[config.mk]
export PLATFORM = ihp-sg13g2
export DESIGN_NAME = input_conditioner
export DESIGN_NICKNAME = d
export VERILOG_FILES = /design/src/rtl/input_conditioner_pkg.sv /design/src/rtl/input_conditioner_ch.sv /design/src/rtl/input_conditioner.sv
export SDC_FILE = /design/constraint.sdc
export NUM_CORES = 1
export LEC_CHECK = 0
export BUFFER_PORTS_ARGS = -buffer_cell sg13g2_buf_2
export CORE_UTILIZATION = 65
export DETAILED_ROUTE_END_ITERATION = 8
export PLACE_DENSITY_LB_ADDON = 0.3
export SLEW_MARGIN = 20
export SYNTH_ARGS = -nofsm -noshare
export SYNTH_HDL_FRONTEND = slang
export SYNTH_SLANG_ARGS = --single-unit
[constraint.sdc]
create_clock -name clk -period 3.8 [get_ports clk]
set_input_delay 0.19 -clock clk [delete_from_list [all_inputs] [get_ports clk]]
set_output_delay 0.19 -clock clk [all_outputs]
set_load 0.005 [all_outputs]
[src/rtl/input_conditioner_pkg.sv]
// rtl/input_conditioner_pkg.sv - shared types and sizing helper for the input conditioner
package input_conditioner_pkg;

    typedef enum logic [1:0] {
        IDLE   = 2'd0,
        DELAY  = 2'd1,
        REPEAT = 2'd2
    } rpt_state_t;

    // Counter width wide enough to hold (max(a, b) - 1); never narrower than 1 bit.
    function automatic int cnt_width(input int a, input int b);
        int wa;
        int wb;
        int w;
        wa = $clog2(a);
        wb = $clog2(b);
        w  = (wa > wb) ? wa : wb;
        return (w < 1) ? 1 : w;
    endfunction

endpackage

[src/rtl/input_conditioner_ch.sv]
// rtl/input_conditioner_ch.sv - one channel: synchroniser, debounce, edge pulses, auto-repeat
module input_conditioner_ch
    import input_conditioner_pkg::*;
#(
    parameter int ACTIVE_LOW    = 1,
    parameter int SYNC_STAGES   = 2,
    parameter int STABLE_CYCLES = 500000,
    parameter int REPEAT_DELAY  = 25000000,
    parameter int REPEAT_RATE   = 5000000
) (
    input  logic clk,
    input  logic rst_n,
    input  logic i_raw,
    input  logic i_repeat_en,
    output logic o_level,
    output logic o_press,
    output logic o_release,
    output logic o_repeat
);

    localparam int DW = cnt_width(STABLE_CYCLES, STABLE_CYCLES);
    localparam int RW = cnt_width(REPEAT_DELAY, REPEAT_RATE);

    localparam logic [DW-1:0] STABLE_LAST = DW'(STABLE_CYCLES - 1);
    localparam logic [RW-1:0] DELAY_LAST  = RW'(REPEAT_DELAY - 1);
    localparam logic [RW-1:0] RATE_LAST   = RW'(REPEAT_RATE - 1);

    logic                   pressed_raw;
    logic [SYNC_STAGES-1:0] sync_q;
    logic                   s;

    logic [DW-1:0] cnt_q, cnt_d;
    logic          level_q, level_d;
    logic          rise, fall;

    rpt_state_t    state_q, state_d;
    logic [RW-1:0] r_q, r_d;
    logic          repeat_d;

    logic press_q, release_q, repeat_q;

    // Polarity is normalised before synchronising so every flop resets to "not pressed" = 0.
    assign pressed_raw = i_raw ^ (ACTIVE_LOW != 0);
    assign s           = sync_q[SYNC_STAGES-1];

    always_ff @(posedge clk or negedge rst_n) begin
        if (!rst_n) begin
            sync_q <= '0;
        end else begin
            sync_q <= {sync_q[SYNC_STAGES-2:0], pressed_raw};
        end
    end

    always_comb begin
        cnt_d   = cnt_q;
        level_d = level_q;
        rise    = 1'b0;
        fall    = 1'b0;
        if (s == level_q) begin
            cnt_d = '0;
        end else if (cnt_q == STABLE_LAST) begin
            level_d = s;
            cnt_d   = '0;
            rise    = s;
            fall    = ~s;
        end else begin
            cnt_d = cnt_q + DW'(1);
        end
    end

    // A release or a dropped enable wins over an expiring count: no pulse on exit.
    always_comb begin
        state_d  = state_q;
        r_d      = r_q;
        repeat_d = 1'b0;
        case (state_q)
            IDLE: begin
                if (rise) begin
                    repeat_d = 1'b1;
                    if (i_repeat_en) begin
                        state_d = DELAY;
                        r_d     = '0;
                    end
                end
            end
            DELAY: begin
                if (fall || !i_repeat_en) begin
                    state_d = IDLE;
                    r_d     = '0;
                end else if (r_q == DELAY_LAST) begin
                    repeat_d = 1'b1;
                    state_d  = REPEAT;
                    r_d      = '0;
                end else begin
                    r_d = r_q + RW'(1);
                end
            end
            REPEAT: begin
                if (fall || !i_repeat_en) begin
                    state_d = IDLE;
                    r_d     = '0;
                end else if (r_q == RATE_LAST) begin
                    repeat_d = 1'b1;
                    r_d      = '0;
                end else begin
                    r_d = r_q + RW'(1);
                end
            end
            default: begin
                state_d = IDLE;
                r_d     = '0;
            end
        endcase
    end

    always_ff @(posedge clk or negedge rst_n) begin
        if (!rst_n) begin
            cnt_q     <= '0;
            level_q   <= 1'b0;
            press_q   <= 1'b0;
            release_q <= 1'b0;
            repeat_q  <= 1'b0;
            state_q   <= IDLE;
            r_q       <= '0;
        end else begin
            cnt_q     <= cnt_d;
            level_q   <= level_d;
            press_q   <= rise;
            release_q <= fall;
            repeat_q  <= repeat_d;
            state_q   <= state_d;
            r_q       <= r_d;
        end
    end

    assign o_level   = level_q;
    assign o_press   = press_q;
    assign o_release = release_q;
    assign o_repeat  = repeat_q;

endmodule

[src/rtl/input_conditioner.sv]
// rtl/input_conditioner.sv - multi-channel button/joystick front end, one independent channel per input
module input_conditioner
    import input_conditioner_pkg::*;
#(
    parameter int NUM_CH        = 5,
    parameter int ACTIVE_LOW    = 1,
    parameter int SYNC_STAGES   = 2,
    parameter int STABLE_CYCLES = 500000,
    parameter int REPEAT_DELAY  = 25000000,
    parameter int REPEAT_RATE   = 5000000
) (
    input  logic              clk,
    input  logic              rst_n,
    input  logic [NUM_CH-1:0] i_raw,
    input  logic [NUM_CH-1:0] i_repeat_en,
    output logic [NUM_CH-1:0] o_level,
    output logic [NUM_CH-1:0] o_press,
    output logic [NUM_CH-1:0] o_release,
    output logic [NUM_CH-1:0] o_repeat
);

    for (genvar g = 0; g < NUM_CH; g++) begin : g_ch
        input_conditioner_ch #(
            .ACTIVE_LOW    (ACTIVE_LOW),
            .SYNC_STAGES   (SYNC_STAGES),
            .STABLE_CYCLES (STABLE_CYCLES),
            .REPEAT_DELAY  (REPEAT_DELAY),
            .REPEAT_RATE   (REPEAT_RATE)
        ) u_ch (
            .clk         (clk),
            .rst_n       (rst_n),
            .i_raw       (i_raw[g]),
            .i_repeat_en (i_repeat_en[g]),
            .o_level     (o_level[g]),
            .o_press     (o_press[g]),
            .o_release   (o_release[g]),
            .o_repeat    (o_repeat[g])
        );
    end

endmodule

Word level (Yosys, flattened, before mapping)
Index checks and enable logic that the tools add are counted.

Input port bits: 12. Output and inout port bits: 20. Bits in registers: 260.

Reductions and logical operators: 30. Equal/unequal tests: 50. Muxes and demuxes: 125. Add/subtract/negate cells: 10. Bitwise logic cells: 15.

Operators with widths (count): $mux W25 (30); $pmux W25 S3 (5); $mux W19 (10); $add A25 B1 Y25 const B (5); $eq A25 B23 Y1 const B (5); $eq A25 B25 Y1 const B (5); $add A19 B1 Y19 const B (5); $eq A19 B19 Y1 const B (5); $mux W2 (25); $mux W1 (45); $pmux W2 S3 (5); $ne A2 B1 Y1 const B (10); $reduce_and A2 Y1 (10); $reduce_and A4 Y1 (5); $ne A3 B1 Y1 const B (5); $not A1 Y1 (15); $pmux W1 S3 (5); $eq A2 B1 Y1 const B (5); $eq A2 B2 Y1 const B (5); $logic_not A2 Y1 (5); $ne A2 B2 Y1 const B (5); $eq A1 B1 Y1 (5); $logic_not A1 Y1 (5); $logic_or A1 B1 Y1 (5).

Logic depth before layout (Yosys ltp)
Depth after elaboration: 6. Mapped depth: 10.

By module
From an unflattened synthesis, not the netlist that was laid out.

Cells, all modules: 1508. Area total of the unflattened synthesis: 25067.4 um^2.

Modules (own cells, without submodules): input_conditioner_ch (g_ch[0].u_ch ...) (area an instance 5038.5 um^2, sequential area each 2547.4 um^2, instances 3, cells each 307); input_conditioner_ch (g_ch[2].u_ch) (area an instance 4996.8 um^2, sequential area each 2547.4 um^2, instances 1, cells each 295); input_conditioner_ch (g_ch[4].u_ch) (area an instance 4955.0 um^2, sequential area each 2547.4 um^2, instances 1, cells each 292).

Least setup slack after synthesis
OpenSTA, ideal clock, no wires.

Path kind: reg2reg. Start: register g_ch[1].u_ch.cnt_q[0]. End: register g_ch[1].u_ch.cnt_q[18]. Path slack: 2.409 ns. Data arrival time: 1.262 ns. Data required time: 3.672 ns. Clock period less this slack: 1.391 ns. Stages on the path, launching flop included: 9. Setup time: 0.128 ns. Cells stage by stage: dfrbpq_1 -> and4_1 -> buf_2 -> nand4_1 -> buf_2 -> nor4_2 -> nand4_1 -> or3_1 -> a21oi_1.

Cells in the longest elaborated chain, start to end: 3.

Ends and longest elaborated chain: start, declared (line input_conditioner_ch.sv:32) `logic [DW-1:0] cnt_q, cnt_d;`; start signal, assigned (line input_conditioner_ch.sv:126) `cnt_q <= cnt_d;`; $add A19 B1 Y19 / $eq A19 B19 Y1 (equally long branches) (line input_conditioner_ch.sv:67, input_conditioner_ch.sv:61); $mux W19 (*) (line input_conditioner_ch.sv:61) `end else if (cnt_q == STABLE_LAST) begin`; $mux W19 (*) (line input_conditioner_ch.sv:59) `if (s == level_q) begin`; via g_ch[1].u_ch.cnt_d[18] (line input_conditioner_ch.sv:32).

The timed path passes the listed nets; every way through them passes the cells marked *. A chain may end at the register's enable or synchronous reset.

Worst setup path in the final report
Start: register g_ch[2].u_ch.cnt_q[0]. End: register g_ch[2].u_ch.r_q[7].

Cells in the longest elaborated chain, start to end: 6.

Ends and longest elaborated chain: start, declared (line input_conditioner_ch.sv:32); start signal, assigned (line input_conditioner_ch.sv:126); $eq A19 B19 Y1 (*) (line input_conditioner_ch.sv:61); $mux W1 (*) (line input_conditioner_ch.sv:61); $mux W1 (*) (line input_conditioner_ch.sv:59); via g_ch[2].u_ch.fall (line input_conditioner_ch.sv:34) `logic rise, fall;`; $logic_or A1 B1 Y1 (*) (line input_conditioner_ch.sv:87, input_conditioner_ch.sv:99); $mux W25 (on tied branches) (line input_conditioner_ch.sv:99, input_conditioner_ch.sv:87); $pmux W25 S3 (*) (line input_conditioner_ch.sv:76) `case (state_q)`; end signal, assigned (line input_conditioner_ch.sv:132) `r_q <= r_d;`; end, declared (line input_conditioner_ch.sv:37) `logic [RW-1:0] r_q, r_d;`.

Marked as above.

==> results.sh <==
export IMPL_finClkSkew_ps=9.65
export IMPL_drc=0
export IMPL_drv_fanout=0
export IMPL_grt_util_all_layers=0.0975
export IMPL_ant_nets=0
export IMPL_start_util=0.665
export IMPL_wl_per_cell_um=24.5
export IMPL_via_per_inst=6.84
export IMPL_synth_area_leaders="dfrbpq_1, nor2_1, xnor2_1, nand4_1, xor2_1"
export IMPL_grt_pass1_vias=11100
export IMPL_timing_worst_setup_path_type="register to register"
export IMPL_drtIter0Drc=771
export IMPL_power_density_mw_per_mm2=233
export IMPL_numCtsBuffers=42
export IMPL_fin_area_mm2=0.0280
export IMPL_worst_pin_slew_ps=498
export IMPL_finalCoreUtilization=0.712
export IMPL_critical_path_cell_chain="and4_1 -> and2_1 -> nand4_1 -> inv_2 -> nor2_2 -> a221oi_1 -> buf_1 -> a21oi_1"
export IMPL_p_leak_nw=884
export IMPL_ioPinCount=32
export IMPL_hold_class="input pin to register"
export IMPL_ys_ff_latch=260
export IMPL_fin_ws_ps=1760
export IMPL_wl_um=40900
export IMPL_fillCellCount=1696
export IMPL_irDropWorstVdd_mv=13.5
export IMPL_finalHoldViolCount=0
export IMPL_clockBufferDepth=3
export IMPL_antenna_found_initial=0
export IMPL_dieArea_mm2=0.0555
export IMPL_cap_violations=0
export IMPL_slowest_delay_ps=430
export IMPL_postCtsSetupBuffers=0
export IMPL_yosys_warnings=1
export IMPL_die_h_um=236
export IMPL_critPathBufInv=2
export IMPL_fp_dieW_um=236
export IMPL_ys_types=37
export IMPL_clkSlewWorstSetupHoldPaths_ps=30
export IMPL_clockRootBuffer="buf_8"
export IMPL_drive_gt1_frac=0.0630
export IMPL_max_freq_mhz=491
export IMPL_clk_latency_ps=300
export IMPL_start_kind="register"
export IMPL_core_area_mm2=0.0393
export IMPL_yosysTopAreaCellShare=0.487
export IMPL_dp_cells=1611
export IMPL_num_rows=52
export IMPL_gr_total_overflow=0
export IMPL_setup_violations=0
export IMPL_fin_hold_ws_ps=75.6
export IMPL_tns_ps=0
export IMPL_synth_area_mm2=0.0262
export IMPL_instances_no_fill=1666
export IMPL_port_buffers=31
export IMPL_dp_slack_ps=1830
export IMPL_synthesis_nets=1644
export IMPL_syn_avg_cell_area_um2=16.0
export IMPL_synth_seq_area_share=0.487
export IMPL_diodes=0
export IMPL_grt_max_degree=9
export IMPL_fin_crit_sh=0.536
export IMPL_p_total_mw=6.53
export IMPL_synth_commonest_cells="dfrbpq_1, nor2_1, nand2_1, a21oi_1, buf_1"
export IMPL_cts_tree="built"
export IMPL_nets=1672
export IMPL_arrival_ps=2210
export IMPL_cts_sinks=260
export IMPL_yosysMostFrequentCell="dfrbpq_1"
export IMPL_htreeDepth=3
export IMPL_dpl_hpwl_um=29800
export IMPL_rsz0062_at_grt="false"
export IMPL_area_growth_syn_to_layout_pct=6.96
export IMPL_yosysTopAreaCell="dfrbpq_1"
export IMPL_gp_congestion=0.458
export IMPL_slew_headroom=0.802
export IMPL_vias=11400
export IMPL_slowest_stage="a221oi_1"
export IMPL_synth_flop_cell="dfrbpq_1"
export IMPL_placed_cell_area_mm2=0.0259
export IMPL_first_pass_iters=5
export IMPL_period_needed_ps=2040
export IMPL_end_kind="register"
export IMPL_n_tap_cell=0
export IMPL_drv_slew=0
export IMPL_syn_inst=1632
export IMPL_status="finished clean"
export IMPL_critical_path_top_delay_family="simple AND/OR/NAND/NOR gates"
export IMPL_cp_required_ps=3980
export IMPL_path_max_fanout=7
export IMPL_grt_pass1_wl_um=68100
==> registers in the layout, indices dropped and copies added, names as in the netlist <==
register	count
g_ch.u_ch.r_q	125
g_ch.u_ch.state_q	10
g_ch.u_ch.sync_q	10
g_ch.u_ch.o_release	5
g_ch.u_ch.o_level	5
g_ch.u_ch.o_press	5
g_ch.u_ch.o_repeat	5
g_ch.u_ch.cnt_q	95
==> tightest hold or removal path, delay by kind of cell <==
family / cells / cell delay (ps)
buffers and inverters: 1 / 70
and+or+nand+nor: 1 / 50
AOI/OAI and AO/OA: 1 / 30
==> logic make-up after synthesis <==
logic type	Yosys count	share of synthesized area
compound gates	223	0.0825
xor+xnor	143	0.0793
buf+inv	200	0.0590
flops	260	0.487
mux	6	0.00416
simple gates	800	0.289
==> power by group <==
group          switching (mW)  internal, mW  total [mW]
clock network           0.816          1.70        2.52
logic                  0.0962        0.0641       0.160
registers              0.0566          3.80        3.86
==> placed cells by master, fill, tap and decap left out, drive strengths merged, types with 12 or more instances in the layout <==
cell type and count:
a21o 17, nand3 76, and2 53, nor2 198, or3 47, xor2 63, xnor2 80, o21ai 89
a21oi 102, buf 167, or2 16, inv 62, dfrbpq 260, nand2 108, a22oi 12, nand2b 37
nor2b 22, and4 36, and3 14, nor4 52, nor3 36, nand4 88
==> path summary, 6_finish.rpt <==
| kind | from | end | slack, ps | cells after the start |
|---|---|---|---|---|
| setup / recovery | g_ch[2].u_ch.cnt_q[0] | g_ch[2].u_ch.r_q[7] | 1760 | 8 |
| hold / removal | i_repeat_en[3] | g_ch[3].u_ch.state_q[0] | 80 | 3 |
| setup reg to reg | g_ch[2].u_ch.cnt_q[0] | g_ch[2].u_ch.r_q[7] | 1760 | 8 |
| max in group asynchronous | rst_n | g_ch[2].u_ch.r_q[14] | 2480 | 6 |
| hold reg to reg | g_ch[4].u_ch.sync_q[0] | g_ch[4].u_ch.sync_q[1] | 190 | 0 |
| min in group asynchronous | rst_n | g_ch[0].u_ch.r_q[15] | 310 | 2 |
==> per-layer routing <==
layer	part of all wire	wire length, µm	GRT usage
Metal5	0	0	0
Metal4	0.038	1550	0.000392
Metal3	0.40	16400	0.136
Metal2	0.56	23000	0.267
==> final cells by class <==
type	count	area (µm²)	area share
Sequential cell	260	12700	0.455
Multi-Input combinational cell	1172	11900	0.425
Clock buffer	49	2030	0.0724
Timing Repair Buffer	123	994	0.0355
Inverter	61	334	0.0119
Clock inverter	1	10.9	0.000389
==> what timing repair did <==
action | 4_1_cts | 5_1_grt
gates resized for setup | 0 | 0
hold endpoints to repair | 5 | 0
hold buffers | 5 | 0
No activity file was read; power rests on OpenSTA's default activity.
